This run uses the ASAP7 PDK with modified .lib files. The gates' delay, capacitance and power values were changed, so the results differ from those of the original ASAP7. The other PDK files (.lef, .gds, wire RC) are unchanged.

===== src/rtl/alu_fpga.sv =====
// Board wrapper: zero-extends 4-bit switch operands, runs them through a 32-bit
// ALU (adder/subtractor, logic unit, barrel shifter) and registers the result.
module alu_fpga #(
    parameter int WIDTH = 32,
    parameter int IN_W  = 4
) (
    input  logic [IN_W-1:0]  a,
    input  logic [IN_W-1:0]  b,
    input  logic [1:0]       shamt,
    input  logic [3:0]       funct,
    input  logic             clk,
    output logic [WIDTH-1:0] out,
    input  logic             rst_n
);

    typedef enum logic [3:0] {
        OP_ADD = 4'd0,
        OP_SUB = 4'd1,
        OP_AND = 4'd2,
        OP_OR  = 4'd3,
        OP_XOR = 4'd4,
        OP_NOT = 4'd5,
        OP_SLA = 4'd6,
        OP_SRA = 4'd7,
        OP_SRL = 4'd8
    } op_e;

    op_e              op;
    logic [WIDTH-1:0] opa;
    logic [WIDTH-1:0] opb;
    logic             sub;
    logic [WIDTH-1:0] sum;
    logic             fill;
    logic [WIDTH-1:0] shl1;
    logic [WIDTH-1:0] shl2;
    logic [WIDTH-1:0] shr1;
    logic [WIDTH-1:0] shr2;
    logic [WIDTH-1:0] result;

    assign op  = op_e'(funct);
    assign opa = {{(WIDTH-IN_W){1'b0}}, a};
    assign opb = {{(WIDTH-IN_W){1'b0}}, b};

    // One adder serves both ADD and SUB: A - B = A + ~B + 1.
    assign sub = (op == OP_SUB);
    assign sum = opa + (sub ? ~opb : opb) + {{(WIDTH-1){1'b0}}, sub};

    // Two-stage barrel shifter (by 1, then by 2); right shifts fill with A[31] for SRA.
    assign fill = (op == OP_SRA) & opa[WIDTH-1];
    assign shl1 = shamt[0] ? {opa[WIDTH-2:0], 1'b0}        : opa;
    assign shl2 = shamt[1] ? {shl1[WIDTH-3:0], 2'b00}      : shl1;
    assign shr1 = shamt[0] ? {fill, opa[WIDTH-1:1]}        : opa;
    assign shr2 = shamt[1] ? {{2{fill}}, shr1[WIDTH-1:2]}  : shr1;

    always_comb begin
        // NOTE: default assigned first so no path through the case leaves result unassigned (no latch).
        result = '0;
        case (op)
            OP_ADD, OP_SUB: result = sum;
            OP_AND:         result = opa & opb;
            OP_OR:          result = opa | opb;
            OP_XOR:         result = opa ^ opb;
            OP_NOT:         result = ~opa;
            OP_SLA:         result = shl2;
            OP_SRA, OP_SRL: result = shr2;
            default:        result = '0;
        endcase
    end

    always_ff @(posedge clk or negedge rst_n) begin
        // NOTE: non-blocking assignment for registered state avoids simulation races between flops.
        if (!rst_n) out <= '0;
        else        out <= result;
    end

endmodule


===== config.mk =====
export PLATFORM = asap7
export DESIGN_NAME = alu_fpga
export DESIGN_NICKNAME = d
export VERILOG_FILES = /design/src/rtl/alu_fpga.sv
export SDC_FILE = /design/constraint.sdc
export NUM_CORES = 1
export LEC_CHECK = 0
export BC_NLDM_LIB_FILES = /design/modified/asap7sc7p5t_AO_RVT_FF_nldm_211120.lib /design/modified/asap7sc7p5t_INVBUF_RVT_FF_nldm_220122.lib /design/modified/asap7sc7p5t_OA_RVT_FF_nldm_211120.lib /design/modified/asap7sc7p5t_SIMPLE_RVT_FF_nldm_211120.lib /design/modified/asap7sc7p5t_SEQ_RVT_FF_nldm_220123.lib
export BUFFER_PORTS_ARGS = -buffer_cell BUFx3_ASAP7_75t_R
export CAP_MARGIN = 20
export CORE_MARGIN = 1
export CORE_UTILIZATION = 51
export CORNER = BC
export DETAILED_ROUTE_END_ITERATION = 6
export PLACE_DENSITY_LB_ADDON = 0.08
export SLEW_MARGIN = 0
export SYNTH_ARGS = -nofsm -noshare
export SYNTH_HDL_FRONTEND = slang
export SYNTH_SLANG_ARGS = --single-unit

===== constraint.sdc =====
# times in ps, capacitances in fF
create_clock -name clk -period 560 [get_ports clk]
set_input_delay 28 -clock clk [delete_from_list [all_inputs] [get_ports clk]]
set_output_delay 28 -clock clk [all_outputs]
set_load 2 [all_outputs]

===== asap7_excerpts/config.mk =====
# Excerpt of asap7/config.mk
# The design's config.mk overrides what is set with ?=.
export DONT_USE_CELLS          = *x1p*_ASAP7* *xp*_ASAP7*
export DONT_USE_CELLS          += SDF* ICG*
export MIN_ROUTING_LAYER       ?= M2
export MIN_CLK_ROUTING_LAYER   ?= M4
export MAX_ROUTING_LAYER       ?= M7

===== asap7_excerpts/tech.lef =====
# Excerpt of asap7/lef/asap7_tech_1x_201209.lef
LAYER M2
  TYPE ROUTING ;
  DIRECTION HORIZONTAL ;
  WIDTH 0.018 ;
  PITCH 0.045 0.036 ;
END M2
LAYER M3
  TYPE ROUTING ;
  DIRECTION VERTICAL ;
  PITCH 0.036 ;
  WIDTH 0.018 ;
END M3
LAYER M4
  TYPE ROUTING ;
  DIRECTION HORIZONTAL ;
  PITCH 0.048 ;
  WIDTH 0.024 ;
END M4
LAYER M5
  TYPE ROUTING ;
  DIRECTION VERTICAL ;
  PITCH 0.048 ;
  WIDTH 0.024 ;
END M5
LAYER M6
  TYPE ROUTING ;
  DIRECTION HORIZONTAL ;
  PITCH 0.064 ;
  WIDTH 0.032 ;
END M6
LAYER M7
  TYPE ROUTING ;
  DIRECTION VERTICAL ;
  PITCH 0.064 ;
  WIDTH 0.032 ;
  TYPE ROUTING ;
  DIRECTION VERTICAL ;
END M7
# Excerpt of asap7/lef/asap7sc7p5t_28_R_1x_220121a.lef
SITE asap7sc7p5t
  CLASS CORE ;
  SIZE 0.054 BY 0.270 ;
END asap7sc7p5t

===== asap7_excerpts/setRC.tcl =====
# Excerpt of asap7/setRC.tcl
# kohm/um and fF/um, for estimates until the routed wires are extracted.
set_layer_rc -layer M2 -resistance 4.62311E-02 -capacitance 1.84542E-01
set_layer_rc -layer M3 -resistance 3.63251E-02 -capacitance 1.53955E-01
set_layer_rc -layer M4 -resistance 2.03083E-02 -capacitance 1.89434E-01
set_layer_rc -layer M5 -resistance 1.93005E-02 -capacitance 1.71593E-01
set_layer_rc -layer M6 -resistance 1.18619E-02 -capacitance 1.76146E-01
set_layer_rc -layer M7 -resistance 1.25311E-02 -capacitance 1.47030E-01
set_wire_rc -signal -resistance 3.23151E-02 -capacitance 1.73323E-01
set_wire_rc -clock -resistance 5.13971E-02 -capacitance 1.44549E-01

===== asap7_excerpts/modified/cells.lib =====
/* Modified .lib (not the original ASAP7 values) */
/* An excerpt, not the whole library; the values are the modified ones that the flow read. Cells:
   for some kinds of gate, the type with the most total area after synthesis (run 1). Some cells of
   the worst setup path after synthesis (run 1) are included. Some of that path's arcs have their
   delay table, with only the index points near the path's slews and loads. Of an arc's conditions,
   only those that set its delay on the path are kept. Further tables are examples, with their first
   few index points only. All files have the units and conditions of the first. Everything else is
   left out. */
/* /design/modified/asap7sc7p5t_AO_RVT_FF_nldm_211120.lib (modified) */
library (asap7sc7p5t_AO_RVT_FF_nldm_211120) {
  delay_model : table_lookup;
  capacitive_load_unit (1,ff);
  leakage_power_unit : "1pW";
  time_unit : "1ps";
  voltage_unit : "1V";
  input_threshold_pct_fall : 50;
  input_threshold_pct_rise : 50;
  nom_voltage : 0.77;
  output_threshold_pct_fall : 50;
  output_threshold_pct_rise : 50;
  slew_lower_threshold_pct_fall : 10;
  slew_lower_threshold_pct_rise : 10;
  slew_upper_threshold_pct_fall : 90;
  slew_upper_threshold_pct_rise : 90;
  lu_table_template (delay_template_7x7_x1) {
    variable_1 : input_net_transition;
    variable_2 : total_output_net_capacitance;
  }
  power_lut_template (power_template_7x7_x1) {
    variable_1 : input_transition_time;
    variable_2 : total_output_net_capacitance;
  }
  cell (AO21x1_ASAP7_75t_R) {
    area : 0.08748;
    leakage_power () {
      value : 138.606;
    }
    pin (Y) {
      direction : output;
      function : "(A1 * A2) + (B)";
      internal_power () {
        related_pin : "B";
        when : "(!A1 * !A2)";
        rise_power (power_template_7x7_x1) {
          index_1 ("5, 10, 20");
          index_2 ("0.72, 1.44");
          values ( \
            "0.145739, 0.152595", \
            "0.138741, 0.144383", \
            "0.134644, 0.139758" \
          );
        }
      }
    }
    pin (A1) {
      direction : input;
      capacitance : 0.725409;
    }
    pin (A2) {
      direction : input;
      capacitance : 0.741982;
    }
    pin (B) {
      direction : input;
      capacitance : 0.742322;
    }
  }
  cell (AO221x1_ASAP7_75t_R) {
    area : 0.1458;
    pin (Y) {
      direction : output;
      function : "(A1 * A2) + (B1 * B2) + (C)";
      timing () {
        related_pin : "A2";
        timing_sense : positive_unate;
        timing_type : combinational;
        when : "(A1 * B1 * !B2 * !C)";
        cell_fall (delay_template_7x7_x1) {
          index_1 ("5, 10, 20");
          index_2 ("0.72, 1.44, 2.88");
          values ( \
            "34.8039, 39.0253, 46.0609", \
            "36.526, 40.7717, 47.8017", \
            "39.5157, 43.7567, 50.7774" \
          );
        }
      }
    }
    pin (A1) {
      direction : input;
      capacitance : 0.613546;
    }
    pin (A2) {
      direction : input;
      capacitance : 0.573548;
    }
    pin (B1) {
      direction : input;
      capacitance : 0.667409;
    }
    pin (B2) {
      direction : input;
      capacitance : 0.628976;
    }
    pin (C) {
      direction : input;
      capacitance : 0.625262;
    }
  }
}
/* /design/modified/asap7sc7p5t_INVBUF_RVT_FF_nldm_220122.lib (modified) */
library (asap7sc7p5t_INVBUF_RVT_FF_nldm_211120) {
  lu_table_template (delay_template_7x7_x1) {
    variable_1 : input_net_transition;
    variable_2 : total_output_net_capacitance;
  }
  power_lut_template (power_template_7x7_x1) {
    variable_1 : input_transition_time;
    variable_2 : total_output_net_capacitance;
  }
  cell (BUFx2_ASAP7_75t_R) {
    area : 0.0729;
    leakage_power () {
      value : 133.947;
    }
    pin (Y) {
      direction : output;
      function : "A";
      internal_power () {
        related_pin : "A";
        rise_power (power_template_7x7_x1) {
          index_1 ("5, 10, 20");
          index_2 ("1.44, 2.88");
          values ( \
            "0.28614, 0.299198", \
            "0.277575, 0.288945", \
            "0.270303, 0.278247" \
          );
        }
      }
    }
    pin (A) {
      direction : input;
      capacitance : 0.675139;
    }
  }
  cell (BUFx6f_ASAP7_75t_R) {
    area : 0.1458;
    pin (Y) {
      direction : output;
      function : "A";
      timing () {
        related_pin : "A";
        timing_sense : positive_unate;
        timing_type : combinational;
        cell_rise (delay_template_7x7_x1) {
          index_1 ("10, 20");
          index_2 ("2.88, 5.76, 11.52");
          values ( \
            "18.7501, 21.2346, 25.5152", \
            "22.4769, 24.9901, 29.2893" \
          );
        }
      }
    }
    pin (A) {
      direction : input;
      capacitance : 1.5598;
    }
  }
  cell (INVx1_ASAP7_75t_R) {
    area : 0.04374;
    leakage_power () {
      value : 91.3254;
    }
    pin (Y) {
      direction : output;
      function : "!A";
    }
    pin (A) {
      direction : input;
      capacitance : 0.936691;
    }
  }
  cell (INVx4_ASAP7_75t_R) {
    area : 0.08748;
    pin (Y) {
      direction : output;
      function : "!A";
      timing () {
        related_pin : "A";
        timing_sense : negative_unate;
        timing_type : combinational;
        cell_fall (delay_template_7x7_x1) {
          index_1 ("20, 40");
          index_2 ("2.88, 5.76");
          values ( \
            "12.8342, 17.8999", \
            "16.0586, 22.9019" \
          );
        }
      }
    }
    pin (A) {
      direction : input;
      capacitance : 3.55282;
    }
  }
}
/* /design/modified/asap7sc7p5t_OA_RVT_FF_nldm_211120.lib (modified) */
library (asap7sc7p5t_OA_RVT_FF_nldm_211120) {
  lu_table_template (delay_template_7x7_x1) {
    variable_1 : input_net_transition;
    variable_2 : total_output_net_capacitance;
  }
  cell (OA211x2_ASAP7_75t_R) {
    area : 0.11664;
    leakage_power () {
      value : 236.22;
    }
    pin (Y) {
      direction : output;
      function : "(A1 * B * C) + (A2 * B * C)";
    }
    pin (A1) {
      direction : input;
      capacitance : 0.730574;
    }
    pin (A2) {
      direction : input;
      capacitance : 0.770066;
    }
    pin (B) {
      direction : input;
      capacitance : 0.589973;
    }
    pin (C) {
      direction : input;
      capacitance : 0.603802;
    }
  }
  cell (OA21x2_ASAP7_75t_R) {
    area : 0.10206;
    pin (Y) {
      direction : output;
      function : "(A1 * B) + (A2 * B)";
      timing () {
        related_pin : "B";
        timing_sense : positive_unate;
        timing_type : combinational;
        when : "(A1 * A2)";
        cell_fall (delay_template_7x7_x1) {
          index_1 ("10, 20");
          index_2 ("1.44, 2.88");
          values ( \
            "15.266, 17.4888", \
            "18.5681, 20.8311" \
          );
        }
      }
    }
    pin (A1) {
      direction : input;
      capacitance : 0.834782;
    }
    pin (A2) {
      direction : input;
      capacitance : 0.875462;
    }
    pin (B) {
      direction : input;
      capacitance : 0.859033;
    }
  }
}
/* /design/modified/asap7sc7p5t_SIMPLE_RVT_FF_nldm_211120.lib (modified) */
library (asap7sc7p5t_SIMPLE_RVT_FF_nldm_250407) {
  lu_table_template (delay_template_7x7) {
    variable_1 : input_net_transition;
    variable_2 : total_output_net_capacitance;
  }
  cell (AND2x2_ASAP7_75t_R) {
    area : 0.08748;
    cell_leakage_power : 116.065;
    leakage_power () {
      value : 116.065;
    }
    pin (Y) {
      direction : output;
      function : "(A * B)";
    }
    pin (A) {
      direction : input;
      capacitance : 0.769117;
    }
    pin (B) {
      direction : input;
      capacitance : 0.784735;
    }
  }
  cell (AND3x1_ASAP7_75t_R) {
    area : 0.08748;
    pin (Y) {
      direction : output;
      function : "(A * B * C)";
      timing () {
        related_pin : "C";
        timing_sense : positive_unate;
        timing_type : combinational;
        cell_rise (delay_template_7x7) {
          index_1 ("10, 20, 40");
          index_2 ("1.44, 2.88");
          values ( \
            "25.7094, 31.3222", \
            "27.2306, 32.8585", \
            "29.4986, 35.2222" \
          );
        }
      }
    }
    pin (A) {
      direction : input;
      capacitance : 0.888518;
    }
    pin (B) {
      direction : input;
      capacitance : 0.832928;
    }
    pin (C) {
      direction : input;
      capacitance : 0.877767;
    }
  }
  cell (FAx1_ASAP7_75t_R) {
    area : 0.20412;
    pin (CON) {
      direction : output;
      function : "(!A * !B) + (!A * !CI) + (!B * !CI)";
      timing () {
        related_pin : "B";
        timing_sense : negative_unate;
        timing_type : combinational;
        when : "(!A * CI)";
        cell_rise (delay_template_7x7) {
          index_1 ("20, 40");
          index_2 ("1.44, 2.88, 5.76");
          values ( \
            "39.8295, 52.8845, 78.4683", \
            "50.0434, 63.6249, 89.299" \
          );
        }
      }
    }
    pin (SN) {
      direction : output;
      function : "(A * B * !CI) + (A * !B * CI) + (!A * B * CI) + (!A * !B * !CI)";
    }
    pin (A) {
      direction : input;
      capacitance : 2.81973;
    }
    pin (B) {
      direction : input;
      capacitance : 3.09393;
    }
    pin (CI) {
      direction : input;
      capacitance : 2.27878;
    }
  }
  cell (MAJx2_ASAP7_75t_R) {
    area : 0.13122;
    cell_leakage_power : 209.165;
    leakage_power () {
      value : 209.165;
    }
    pin (Y) {
      direction : output;
      function : "(A * B) + (A * C) + (B * C)";
    }
    pin (A) {
      direction : input;
      capacitance : 0.910923;
    }
    pin (B) {
      direction : input;
      capacitance : 1.72597;
    }
    pin (C) {
      direction : input;
      capacitance : 1.48634;
    }
  }
  cell (NAND2x1_ASAP7_75t_R) {
    area : 0.08748;
    cell_leakage_power : 119.027;
    leakage_power () {
      value : 119.027;
    }
    pin (Y) {
      direction : output;
      function : "(!A) + (!B)";
      timing () {
        related_pin : "A";
        timing_sense : negative_unate;
        timing_type : combinational;
        cell_rise (delay_template_7x7) {
          index_1 ("5, 10");
          index_2 ("0.72, 1.44");
          values ( \
            "13.416, 16.88", \
            "16.2516, 19.7362" \
          );
        }
      }
    }
    pin (A) {
      direction : input;
      capacitance : 1.42425;
    }
    pin (B) {
      direction : input;
      capacitance : 1.42633;
    }
  }
  cell (NOR2x1_ASAP7_75t_R) {
    area : 0.08748;
    cell_leakage_power : 125.233;
    leakage_power () {
      value : 125.233;
    }
    pin (Y) {
      direction : output;
      function : "(!A * !B)";
    }
    pin (A) {
      direction : input;
      capacitance : 1.12212;
    }
    pin (B) {
      direction : input;
      capacitance : 1.13732;
    }
  }
  cell (NOR2x2_ASAP7_75t_R) {
    area : 0.1458;
    pin (Y) {
      direction : output;
      function : "(!A * !B)";
      timing () {
        related_pin : "A";
        timing_sense : negative_unate;
        timing_type : combinational;
        cell_rise (delay_template_7x7) {
          index_1 ("10, 20, 40");
          index_2 ("2.88, 5.76");
          values ( \
            "11.7314, 16.1632", \
            "14.005, 18.9235", \
            "17.0821, 22.9687" \
          );
        }
      }
    }
    pin (A) {
      direction : input;
      capacitance : 2.17156;
    }
    pin (B) {
      direction : input;
      capacitance : 2.29338;
    }
  }
  cell (OR2x2_ASAP7_75t_R) {
    area : 0.08748;
    pin (Y) {
      direction : output;
      function : "(A) + (B)";
      timing () {
        related_pin : "B";
        timing_sense : positive_unate;
        timing_type : combinational;
        cell_fall (delay_template_7x7) {
          index_1 ("10, 20, 40");
          index_2 ("1.44, 2.88");
          values ( \
            "25.6878, 29.2426", \
            "30.0801, 33.6151", \
            "36.7659, 40.4298" \
          );
        }
      }
    }
    pin (A) {
      direction : input;
      capacitance : 0.510966;
    }
    pin (B) {
      direction : input;
      capacitance : 0.509117;
    }
  }
  cell (OR4x1_ASAP7_75t_R) {
    area : 0.10206;
    cell_leakage_power : 105.167;
    leakage_power () {
      value : 105.167;
    }
    pin (Y) {
      direction : output;
      function : "(A) + (B) + (C) + (D)";
    }
    pin (A) {
      direction : input;
      capacitance : 0.584668;
    }
    pin (B) {
      direction : input;
      capacitance : 0.546144;
    }
    pin (C) {
      direction : input;
      capacitance : 0.544977;
    }
    pin (D) {
      direction : input;
      capacitance : 0.561094;
    }
  }
  cell (TIEHIx1_ASAP7_75t_R) {
    area : 0.04374;
    cell_leakage_power : 1.18484;
    leakage_power () {
      value : 1.18484;
    }
    pin (H) {
      direction : output;
      function : "1";
    }
  }
  cell (XNOR2x2_ASAP7_75t_R) {
    area : 0.16038;
    cell_leakage_power : 415.242;
    leakage_power () {
      value : 415.242;
    }
    pin (Y) {
      direction : output;
      function : "(A * B) + (!A * !B)";
      timing () {
        related_pin : "A";
        timing_sense : non_unate;
        timing_type : combinational;
        cell_rise (delay_template_7x7) {
          index_1 ("5, 10");
          index_2 ("1.44, 2.88, 5.76");
          values ( \
            "29.0294, 32.2038, 37.9029", \
            "30.647, 33.8289, 39.5223" \
          );
        }
      }
    }
    pin (A) {
      direction : input;
      capacitance : 1.30951;
    }
    pin (B) {
      direction : input;
      capacitance : 1.22735;
    }
  }
}
/* /design/modified/asap7sc7p5t_SEQ_RVT_FF_nldm_220123.lib (modified) */
library (asap7sc7p5t_SEQ_RVT_FF_nldm_220123) {
  lu_table_template (delay_template_7x7) {
    variable_1 : input_net_transition;
    variable_2 : total_output_net_capacitance;
  }
  power_lut_template (passive_power_template_7x1) {
    variable_1 : input_transition_time;
  }
  cell (DFFASRHQNx1_ASAP7_75t_R) {
    area : 0.37908;
    leakage_power () {
      value : 457.61;
    }
    pin (QN) {
      direction : output;
      function : "IQN";
      timing () {
        related_pin : "CLK";
        timing_sense : non_unate;
        timing_type : rising_edge;
        cell_rise (delay_template_7x7) {
          index_1 ("5, 10");
          index_2 ("0.72, 1.44");
          values ( \
            "66.8685, 73.2612", \
            "69.6108, 76.0218" \
          );
        }
      }
    }
    pin (CLK) {
      direction : input;
      capacitance : 0.518247;
      internal_power () {
        when : "(!D * !RESETN * !SETN * !QN)";
        rise_power (passive_power_template_7x1) {
          index_1 ("5, 10, 20");
          values ( \
            "0.371295, 0.365923, 0.360719" \
          );
        }
      }
    }
    pin (D) {
      direction : input;
      capacitance : 0.642132;
    }
    pin (RESETN) {
      direction : input;
      capacitance : 0.826996;
    }
    pin (SETN) {
      direction : input;
      capacitance : 1.19939;
    }
    ff (IQN,IQNN) {
      clear : "!SETN";
      clocked_on : "CLK";
      next_state : "!D";
      preset : "!RESETN";
    }
  }
}

(results with the modified .lib)
# Word-level counts from Yosys, hierarchy flattened

Index checks and enable logic that the tools add are counted.

Output and inout port bits: 32
Register bits: 32
Bits of input ports: 16
Word-level logic and storage cells: 25

Mux-type cells: 6
Bitwise logic cells: 5
Reduce and logical (&&, ||, !) cells: 3
Equal/unequal tests: 8
Add/subtract/negate cells: 2

Operators by type and width:

| cell                                           | number |
|---|---|
| case mux 32 bit (7 select lines)               | 1 |
| NOT 4 -> 32 bit                                | 2 |
| adder 32 x 1 -> 32 bit                         | 1 |
| adder 4 x 32 -> 32 bit                         | 1 |
| 2-to-1 mux 32 bit                              | 1 |
| == test 4 x 3 -> 1 bit (second input constant) | 4 |
| == test 4 x 2 -> 1 bit (second input constant) | 2 |
| 2-to-1 mux 4 bit                               | 2 |
| 2-to-1 mux 7 bit                               | 1 |
| 2-to-1 mux 5 bit                               | 1 |
| AND 4 bit                                      | 1 |
| == test 4 x 1 -> 1 bit (second input constant) | 1 |
| == test 4 bit (second input constant)          | 1 |
| zero test 4 bit                                | 1 |
| bitwise OR 4 bit                               | 1 |
| OR reduction 2 bit                             | 2 |
| XOR 4 bit                                      | 1 |

# Depth between registers and ports, before layout

Gate-level depths: netlist (run 1).

Depth after elaboration: 5
Gate-level depth with buffers: 13
Depth with buffers taken out: 11

# Worst setup path after synthesis (run 1)

OpenSTA, ideal clock, no wires.

Kind: input port to flip-flop
Start: input funct[1]
End: register out[4]
Buffers on the path: 2
Library setup time: 12.9 ps
Data required time: 547.1 ps
Setup slack: 102.8 ps
Arrival: 444.3 ps
Cell stages on the path: 13
Path through: BUFx6f NOR2x2 AND3x1 BUFx6f AO21x2 INVx4 FAx1 INVx1 MAJx2 OR2x2 AO221x1 OA21x2 AO221x1

Word-level cells in the longest chain between the ends: 5
Elaborated cells between the ends (all ways): 15
Those cells by class: 2 x add/sub; 8 x eq/ne; 2 x mux; 3 x reduce/logical

RTL lines:

| what                               | RTL line | source |
|---|---|---|
| start: declaration                 | 10       | `input logic [3:0] funct,` |
| == test 4 x 1 -> 1 bit             | 45, 58   |  |
| 2-to-1 mux 32 bit                  | 46       | `assign sum = opa + (sub ? ~opb : opb) + {{(WIDTH-1){1'b0}}, sub};` |
| adder 4 x 32 -> 32 bit             | 46       |  |
| adder 32 x 1 -> 32 bit             | 46       |  |
| case mux 32 bit (7 select lines) * | 58       | `case (op)` |
| via result[4]                      | 38       | `logic [WIDTH-1:0] result;` |
| end signal: assignment             | 73       | `else out <= result;` |
| end: declaration                   | 12       | `output logic [WIDTH-1:0] out,` |

The timed path passes the listed nets; every way through them passes the cells marked *.

# Worst setup path in the final report (run 1)

Start: input funct[2]
End: register out[4]

Same word-level chain as after synthesis.

# Use of the excerpt's cells after synthesis (run 1)

Instances and area:

| library cell                  | number | area (µm²) |
|---|---|---|
| DFFASRHQNx1                   | 8      | 3.033 |
| AO21x1                        | 25     | 2.187 |
| BUFx2                         | 29     | 2.114 |
| XNOR2x2                       | 7      | 1.123 |
| AND2x2                        | 12     | 1.050 |
| INVx1                         | 21     | 0.919 |
| AO221x1                       | 4      | 0.583 |
| AND3x1                        | 6      | 0.525 |
| MAJx2                         | 3      | 0.394 |
| OA211x2                       | 3      | 0.350 |
| OA21x2                        | 3      | 0.306 |
| OR4x1                         | 3      | 0.306 |
| BUFx6f                        | 2      | 0.292 |
| OR2x2                         | 3      | 0.262 |
| FAx1                          | 1      | 0.204 |
| NAND2x1                       | 2      | 0.175 |
| NOR2x1                        | 2      | 0.175 |
| NOR2x2                        | 1      | 0.146 |
| INVx4                         | 1      | 0.087 |
| TIEHIx1                       | 1      | 0.044 |
| types not in the excerpt (13) | 26     | 3.149 |
| total                         | 163    | 17.423 |

# Cell delays on the worst setup path before layout (run 1)

OpenSTA, ideal clock, no wires.

Kind: input port to flip-flop
Arrival at the input port: 28.0 ps

Arcs:

| library cell | arc    | transitions | slew at the input (ps) | load (fF) | arc delay (ps) | output arrival (ps) |
|---|---|---|---|---|---|---|
| BUFx6f       | A->Y   | fall->fall  | 0.0                    | 9.51      | 19.7           | 47.7 |
| NOR2x2       | A->Y   | fall->rise  | 16.8                   | 3.05      | 13.6           | 61.2 |
| AND3x1       | C->Y   | rise->rise  | 16.1                   | 1.56      | 27.1           | 88.3 |
| BUFx6f       | A->Y   | rise->rise  | 18.0                   | 8.34      | 26.2           | 114.5 |
| AO21x2       | A2->Y  | rise->rise  | 17.6                   | 4.83      | 39.6           | 154.1 |
| INVx4        | A->Y   | rise->fall  | 30.6                   | 3.70      | 16.2           | 170.4 |
| FAx1         | B->CON | fall->rise  | 20.1                   | 3.95      | 62.4           | 232.8 |
| INVx1        | A->Y   | rise->fall  | 110.4                  | 1.73      | 35.6           | 268.3 |
| MAJx2        | B->Y   | fall->fall  | 49.9                   | 2.74      | 59.2           | 327.6 |
| OR2x2        | B->Y   | fall->fall  | 22.2                   | 0.57      | 28.7           | 356.3 |
| AO221x1      | A2->Y  | fall->fall  | 9.2                    | 0.85      | 37.0           | 393.3 |
| OA21x2       | B->Y   | fall->fall  | 16.1                   | 0.57      | 15.9           | 409.2 |
| AO221x1      | A2->Y  | fall->fall  | 7.3                    | 0.64      | 35.1           | 444.3 |

Arrival: 444.3 ps
Data required time: 547.1 ps
Setup slack: 102.8 ps

(results with the modified .lib)
==> metrics.yaml, run 1 <==
outcome: "completed"
maxCapViolCount: 0
drtIter0Drc: 38
drcViolationCount: 0
die_y_um: 7.84
vias: 1461
yosys_most_used_dff: "DFFASRHQNx1"
root_buffer: "BUFx2"
routed_wl_um: 368
largest_register_ff_count: 8
yosysSeqAreaShare_pct: 17.4
tightest_slew_ps: 245
synth_cells: 163
fin_crit_ps: 466
slowest_stage: "FAx1"
path_clk_slew_ps: 15
p_seq_share_pct: 21.9
path_max_fanout: 8
fin_area_um2: 20.8
n_antenna_cell: 0
routedWlPerCell_um: 1.59
firstDrtPassIters: 3
synth_area_um2: 17.4
rsz0062_at_grt: "no"
htreeDepth: 1
grt_usage_pct: 7.59
top_register: "out"
leakage_nw: 23.5
cts_buffers: 3
rows: 21
postPlaceCellArea_um2: 20.5
cp_data_required_time_ps: 592
ir_worst_vdd_mv: 2.28
ant_nets: 0
initial_core_util_pct: 53.2
utilization_pct: 63.6
synth_area_per_cell_um2: 0.107
place.gp.congestion: 0.491
combPwrFrac_pct: 60.7
finalCritPeriodShare_pct: 83.3
cts_tree: "built"
die-area_um2: 61.5
nFillCells: 195
final_nets: 208
area_delta_synth_final_pct: 19.7
overflow: 0
top_regs: "out x8"
p_int_uw: 57.8
seqCellArea_um2: 3.03
grt_max_degree: 26
drive_above_1_share_pct: 47.6
dp.final_hpwl_um: 312
die_w_um: 7.84
core_area_um2: 32.8
ctsLongestPathBuffers: 2
tns_ps: 0
critical_path.max_stage_delay_ps: 66
criticalPathCategory: "in -> reg"
powerDensity_nw_per_um2: 4320
worst_setup_path_start_kind: "input pin"
setup_viol: 0
synth.distinct_cells: 33
min_path_type: "in -> async"
synthArstFlopShare_pct: 100
grt_pass1_wl_um: 606
hold_viol: 0
switching_share_pct: 35.9
clock.fmax_mhz: 2140
pwr-share-clk_pct: 17.4
slew_headroom_pct: 23.6
cp_common_cell: "AO221x1"
clock_sinks: 8
cp.arrival_ps: 498
port_buffers: 47
viasPerCell: 6.32
io-pin-count: 48
crit_chain: "BUFx3 > INVx5 > AND3x1 > AO21x2 > INVx4 > FAx1 > INVx1 > MAJx2 > OR2x2 > AO221x1 > OA21x2 > AO221x1"
multiInputGateArea_um2: 10.7
p_sw_uw: 32.3
grt_pass1_vias: 1380
cp-end-kind: "register"
yosys_warnings: 1
slew_viol_final: 0
synth-seq-cells: 8
==> metrics by stage <==
step | cells | setup WS [ps] | total power [mW] | hold slack [ps]
finish | 231 | 93.5 | 0.0901 | 6.57
global route | 231 | 82.0 | 0.0928 | 7.79
detailed placement | 226 | 52.8 | 0.0746 | 24.9
global placement | 226 | 63.3 | 0.0741 | 25.0
CTS | 231 | 98.5 | 0.0905 | 6.83
floorplan | 170 | 103 | 0.0618 | -2.60
==> layer usage <==
metal / vias up / share of wire [%] / wire, µm / track usage [%]
M1: 581 / - / - / -
M5: 0 / 4.6 / 17 / 2.67
M4: 23 / 13 / 46 / 2.99
M7: - / 0 / 0 / 0
M3: 94 / 48 / 175 / 15.6
M6: 0 / 0 / 0 / 0
M2: 763 / 35 / 129 / 15.9
==> timing repair <==
item / 4_1_cts / 5_1_grt
setup buffers: 0 / 0
hold buffers: 2 / 0
endpoints found under the hold margin: 8 / 0
gates resized for setup: 0 / 0
==> critical path, delay by kind of cell <==
kind	cells	cell delay, ps
buffers and inverters	4	104
AOI/OAI and AO/OA	4	147
adders and majority gates	2	127
and+or+nand+nor	2	88
==> final timing paths <==
check,slack (ps),cells after the start,startpoint,endpoint
max,94,12,funct[2],out[4]
min,7,3,rst_n,out[1]
max in group asynchronous,537,3,rst_n,out[3]
min in group clk,19,2,a[0],out[0]
==> cells in the mapped netlist, drive strengths merged, types with 4 or more instances <==
cell	count	area share, %
AND2	12	6.0
INV	23	6.4
AO32	4	2.7
AO22	6	4.5
BUF	33	15
AND3	6	3.0
AO221	4	3.3
AND4	4	2.3
AO21	26	13
DFFASRHQN	8	17
XNOR2	7	6.4
==> power groups by stage <==
stage / sequential (mW) / combinational [mW] / clock [mW]
after floorplan: 0.0202 / 0.0417 / 0
after global placement: 0.0202 / 0.0539 / 0
final: 0.0198 / 0.0547 / 0.0157
after CTS: 0.0198 / 0.0548 / 0.0159
after detailed placement: 0.0202 / 0.0544 / 0
after global routing: 0.0198 / 0.0566 / 0.0163
==> cell type report <==
| type | instances | share of cell area (%) |
|---|---|---|
| Sequential cell | 8 | 14.5 |
| Tie cell | 8 | 1.68 |
| Timing Repair Buffer | 49 | 20.4 |
| Tap cell | 42 | 5.87 |
| Multi-Input combinational cell | 98 | 51.1 |
| Clock buffer | 3 | 1.05 |
| Inverter | 23 | 5.31 |
==> cells in the final DEF, fill, tap and decap left out <==
master       synthesis  layout
NAND2x1              2       2
BUFx3                2      47
INVx5                1       1
OA21x2               3       3
OR2x2                3       3
FAx1                 1       1
AOI22x1              1       1
AO22x1               6       6
AND3x1               6       6
OR4x1                3       3
AOI21x1              1       1
INVx4                1       1
OR3x2                1       1
TIEHIx1              1       8
NOR2x2               1       1
NOR2x1               2       2
AO21x1              25      25
AND2x2              12      12
AO221x1              4       4
DFFASRHQNx1          8       8
OA222x2              1       1
NOR3x1               1       1
AND4x1               4       4
OR3x1                2       2
AO21x2               1       1
OA211x2              3       3
XNOR2x2              7       7
BUFx2               29       5
INVx1               21      21
MAJx2                3       3
AO32x1               4       4
AO211x2              1       1
==> logic make-up after synthesis <==
family / synth area share (%)
xor+xnor: 6.44
flops: 17.4
other cells: 0.251
compound gates: 31.3
fa+ha+maj: 3.43
buf+inv: 21.2
simple gates: 20.0
Note: power is estimated with default switching activity, not from simulation.
==> run 2: changes to the inputs <==
--- a/config.mk
+++ b/config.mk
@@ -9,7 +9,7 @@
 export BUFFER_PORTS_ARGS = -buffer_cell BUFx3_ASAP7_75t_R
 export CAP_MARGIN = 20
 export CORE_MARGIN = 1
-export CORE_UTILIZATION = 51
+export CORE_UTILIZATION = 46
 export CORNER = BC
 export DETAILED_ROUTE_END_ITERATION = 6
 export PLACE_DENSITY_LB_ADDON = 0.08
==> constraint.sdc (replaced) <==
# times in ps, capacitances in fF
create_clock -name clk -period 398 [get_ports clk]
set_input_delay 19.9 -clock clk [delete_from_list [all_inputs] [get_ports clk]]
set_output_delay 19.9 -clock clk [all_outputs]
set_load 2 [all_outputs]
(results with the modified .lib)
==> run 2 against run 1 <==
Against the previous run: sequential power rose by 40%; design area rose by 6.1%; non-clock buffer count rose by 14; worst setup slack got worse by 69 ps; total power rose by 45%; core utilization fell by 2.6 points; via count rose by 8.1%; critical path depth did not move; wire length rose by 6.5%; die area rose by 8.1%; sequential cell count did not move; first-iteration DRC count fell by 24%.
==> metrics.yaml, run 2 (same netlist as run 1, synthesis figures left out) <==
drcViolationCount: 0  # unchanged
cp.arrival_ps: 407  # -91 ps
htreeDepth: 1  # unchanged
min_path_type: "in -> async"
criticalPathCategory: "in -> reg"
root_buffer: "BUFx2"
n_antenna_cell: 0  # unchanged
top_register: "out"
outcome: "completed"
die_y_um: 8.15  # +4.0%
final_common_cell: "BUFx3"
clock.fmax_mhz: 2680
clock_sinks: 8  # unchanged
vias: 1580  # +8.1%
cts_buffers: 3  # unchanged
grt_usage_pct: 7.33  # -0.26 points
crit_start: "funct[2]"
post-cts-setup-buffers: 0  # unchanged
port_buffers: 47  # unchanged
ir_worst_vdd_mv: 1.15  # -50%
dp.cells: 241  # +6.6%
ctsLongestPathBuffers: 2  # unchanged
drtIter0Drc: 29  # -24%
maxCapViolCount: 0  # unchanged
fin_total_pwr_uw: 131  # +45%
worst_slack_ps: 24.2  # -69.3 ps
top_regs: "out x8"
rsz0062_at_grt: "no"
dp.final_hpwl_um: 335  # +7.4%
worst_setup_path_start_kind: "input pin"
final_cell_mix: "BUFx3 (60), AO21x1 (25), INVx1 (21), AND2x2 (12)"
nFillCells: 232  # +19%
slew_viol_final: 0  # unchanged
cp-end-kind: "register"
path_max_fanout: 4  # -4
die-area_um2: 66.5  # +8.1%
cts_tree: "built"
initial_core_util_pct: 48.1  # -5.1 points
powerDensity_nw_per_um2: 5910  # +37%
instances_no_fill: 247  # +6.9%
core_area_um2: 36.2  # +11%
rows: 22  # +4.8%
setup_viol: 0  # unchanged
overflow: 0  # unchanged
hold_viol: 0  # unchanged
routed_wl_um: 392  # +6.5%
grt_pass1_vias: 1424  # +3.2%
finalCritPeriodShare_pct: 93.9
leakage_nw: 24.9  # +6.2%
area_delta_synth_final_pct: 26.9
ant_nets: 0  # unchanged
viasPerCell: 6.40  # +1.1%
slew_headroom_pct: 69.6  # +46 points
io-pin-count: 48  # unchanged
firstDrtPassIters: 2  # -1
cp_data_required_time_ps: 431  # -161 ps
path_clk_slew_ps: 16  # about the same
seqCellArea_um2: 3.03  # unchanged
largest_register_ff_count: 8  # unchanged
fin_crit_ps: 374
pre_cts_ws_ps: -22.7  # -75.5 ps
final_nets: 222  # +6.7%
grt_pass1_wl_um: 635  # +4.8%
grt_max_degree: 26  # unchanged
routedWlPerCell_um: 1.59  # -0.38%
tightest_slew_ps: 97.4  # -147 ps
multiInputGateArea_um2: 10.7  # unchanged
die_w_um: 8.15  # +4.0%
drive_above_1_share_pct: 51.2  # +3.6 points
place.gp.congestion: 0.485  # -1.2%
[run 2: cell types whose count changed in the layout (fill, tap and decap cells not counted)]
cell and delta:
BUFx3 +13, BUFx2 +1
[run 2: critical path, cell delays in order]
cell	delay, ps
BUFx3	21
INVx5	12
AND3x1	37
AO21x2	41
INVx4	15
FAx1	53
INVx1	33
MAJx2	53
OR2x2	30
AO221x1	37
OA21x2	16
AO221x1	35
[run 2: per-layer routing]
layer	global-route usage [%]	vias up	routed length, µm
M7	0	-	0
M2	14.2	826	134
M6	0	0	0
M3	16.5	119	198
M1	-	609	-
M5	2.21	0	16
M4	2.54	26	42
[run 2: final cells by class]
type                    instances  share of cell area [%]
inverters                      23                    5.01
tie cells                       8                    1.58
well taps                      44                    5.80
repair buffers                 63                    24.7
clock buffers                   3                   0.989
multi-input cells              98                    48.2
flip-flops and latches          8                    13.7
[run 2: worst paths after layout]
kind	end	slack, ps	depth (start not counted)
max in group asynchronous	out[0]	365	4
min in group clk	out[6]	22	3
setup / recovery	out[4]	24	12
hold / removal	out[4]	16	4
[run 2: where the power goes]
group | leakage, nW | internal, mW | switching (mW) | total, mW
logic | 22.7 | 0.0442 | 0.0363 | 0.0806
clock network | 0.201 | 0.0127 | 0.00979 | 0.0225
registers | 2.07 | 0.0268 | 0.000974 | 0.0278
total | 24.9 | 0.0837 | 0.0471 | 0.131
[run 2: stage by stage]
stage          utilization [%]  hold WS, ps  instance area, µm²  setup TNS, ps
6_report                  61.0         16.1                22.1              0
4_1_cts                   61.0         16.3                22.1              0
2_1_floorplan                -        -10.7                17.8          -77.3
3_3_place_gp              59.8         17.0                21.7          -36.9
5_1_grt                   61.0         17.6                22.1              0
3_5_place_dp              59.8         16.7                21.7          -54.7
[run 2: timing repair]
| item | CTS | global route |
|---|---|---|
| hold endpoints to repair | 8 | 0 |
| hold buffers | 3 | 0 |
| resized for setup | 0 | 0 |
==> run 3: changes to the inputs <==
--- a/config.mk
+++ b/config.mk
@@ -12,7 +12,7 @@
 export CORE_UTILIZATION = 46
 export CORNER = BC
 export DETAILED_ROUTE_END_ITERATION = 6
-export PLACE_DENSITY_LB_ADDON = 0.08
+export PLACE_DENSITY = 0.78
 export SLEW_MARGIN = 0
 export SYNTH_ARGS = -nofsm -noshare
 export SYNTH_HDL_FRONTEND = slang
(results with the modified .lib)
==> run 3 against run 2 <==
Against the previous run: clock power is essentially flat; design area shrank 0.40%; critical path depth stayed put; cell count is 0.40% lower; fmax grew 1.5%; non-clock buffer count decreased by 1; combinational power is 0.6% lower; core utilization shrank 0.24 points; hold slack improved by 1.0 ps; clock-buffer cell count unchanged; sequential share of layout area is 0.054 points higher.
==> metrics.yaml, run 3 (same netlist as run 1, synthesis figures left out) <==
ant_nets: 0  # unchanged
final_common_cell: "BUFx3"
multiInputGateArea_um2: 10.7  # unchanged
grt_usage_pct: 7.35  # +0.019 points
dp.final_hpwl_um: 331  # -1.1%
crit_start: "funct[2]"
viasPerCell: 6.17  # -3.6%
drive_above_1_share_pct: 51.0  # -0.24 points
top_regs: "out x8"
drtIter0Drc: 41  # +41%
grt_max_degree: 26  # unchanged
cts_tree: "built"
finalCritPeriodShare_pct: 92.6  # -1.4 points
slew_viol_final: 0  # unchanged
core_area_um2: 36.2  # unchanged
worst_setup_path_start_kind: "input pin"
vias: 1517  # -4.0%
cts_buffers: 3  # unchanged
p_sw_uw: 46.8  # -0.62%
n_antenna_cell: 0  # unchanged
die_w_um: 8.15  # unchanged
hold_buffers: 3  # unchanged
powerDensity_nw_per_um2: 5910  # about the same
cts-resized-gates: 0  # unchanged
min_path_type: "in -> async"
fin_crit_ps: 368  # -5.41 ps
largest_register_ff_count: 8  # unchanged
rows: 22  # unchanged
port_buffers: 47  # unchanged
path_clk_slew_ps: 15  # about the same
cp_data_required_time_ps: 430  # about the same
cp.arrival_ps: 401  # -6 ps
seqCellArea_um2: 3.03  # unchanged
clock_sinks: 8  # unchanged
die_y_um: 8.15  # unchanged
nFillCells: 205  # -12%
worst_slack_ps: 29.6  # +5.41 ps
use_m2_pct: 14.3  # +0.14 points
ir_worst_vdd_mv: 1.45  # +26%
ctsLongestPathBuffers: 2  # unchanged
pre_cts_ws_ps: -14.2  # +8.51 ps
routed_wl_um: 386  # -1.5%
drcViolationCount: 0  # unchanged
die-area_um2: 66.5  # unchanged
outcome: "completed"
switching_share_pct: 35.9  # -0.064 points
root_buffer: "BUFx2"
routedWlPerCell_um: 1.57  # -1.1%
place.gp.congestion: 0.544  # +12%
leakage_nw: 24.8  # -0.40%
initial_core_util_pct: 48.1  # unchanged
p_seq_share_pct: 21.3  # about the same
slew_headroom_pct: 68.4  # -1.1 points
fin_area_um2: 22.0  # -0.40%
setup_viol: 0  # unchanged
firstDrtPassIters: 4  # +2
rsz0062_at_grt: "no"
final_cell_mix: "BUFx3 (59), AO21x1 (25), INVx1 (21), AND2x2 (12)"
pwr-share-clk_pct: 17.1  # about the same
fin_total_pwr_uw: 130  # -0.45%
use_m3_pct: 16.1  # -0.38 points
area_delta_synth_final_pct: 26.4
top_usage_layer: "M3"
postPlaceCellArea_um2: 21.6  # -0.40%
criticalPathCategory: "in -> reg"
p_int_uw: 83.4  # -0.35%
combPwrFrac_pct: 61.5  # about the same
post-cts-setup-buffers: 0  # unchanged
grt_pass1_vias: 1435  # +0.77%
utilization_pct: 60.8  # -0.24 points
overflow: 0  # unchanged
maxCapViolCount: 0  # unchanged
gr-usage-m4_pct: 3.47  # +0.93 points
io-pin-count: 48  # unchanged
cp-end-kind: "register"
crit_end: "out[4]"
holdWs_ps: 17.1  # +1.05 ps
tightest_slew_ps: 101  # +3.62 ps
grt_pass1_wl_um: 641  # +0.94%
htreeDepth: 1  # unchanged
final_nets: 221  # -0.45%
clock.fmax_mhz: 2710  # +1.5%
top_register: "out"
hold_viol: 0  # unchanged
path_max_fanout: 3  # -1
## run 3: routing by layer
| layer | vias to the layer above | routed length, µm |
|---|---|---|
| M6 | 0 | 0 |
| M2 | 782 | 130 |
| M1 | 607 | - |
| M3 | 114 | 191 |
| M5 | 0 | 8 |
| M7 | - | 0 |
| M4 | 14 | 55 |
## run 3: final cells by class
class                           instances  area share [%]
Multi-Input combinational cell         98            48.4
Timing Repair Buffer                   62            24.4
Sequential cell                         8            13.8
Tap cell                               44            5.82
Inverter                               23            5.03
Tie cell                                8            1.59
Clock buffer                            3           0.993
## run 3: how the worst min path moves through the flow
stage	to	slack (ps)	startpoint
global route	out[6]	17	rst_n
CTS	out[6]	16	rst_n
detailed placement	out[6]	17	rst_n
floorplan	out[0]	-11	rst_n
finish	out[6]	17	rst_n
global placement	out[2]	17	rst_n
## run 3: stage by stage
step | instances | setup TNS (ps)
after floorplan | 170 | -77.3
after global placement | 240 | -7.04
after detailed placement | 240 | -20.0
after CTS | 246 | 0
after global routing | 246 | 0
final | 246 | 0
## run 3: worst max-delay path: stages
cell	delay, ps
BUFx3	21
INVx5	12
AND3x1	32
AO21x2	39
INVx4	15
FAx1	55
INVx1	33
MAJx2	53
OR2x2	30
AO221x1	37
OA21x2	16
AO221x1	35
## run 3: power groups by stage
stage	registers, mW	logic [mW]	clock network [mW]
after global routing	0.0279	0.0828	0.0243
after floorplan	0.0284	0.0593	0
final	0.0278	0.0801	0.0223
after CTS	0.0278	0.0801	0.0226
after global placement	0.0284	0.0786	0
after detailed placement	0.0284	0.0792	0
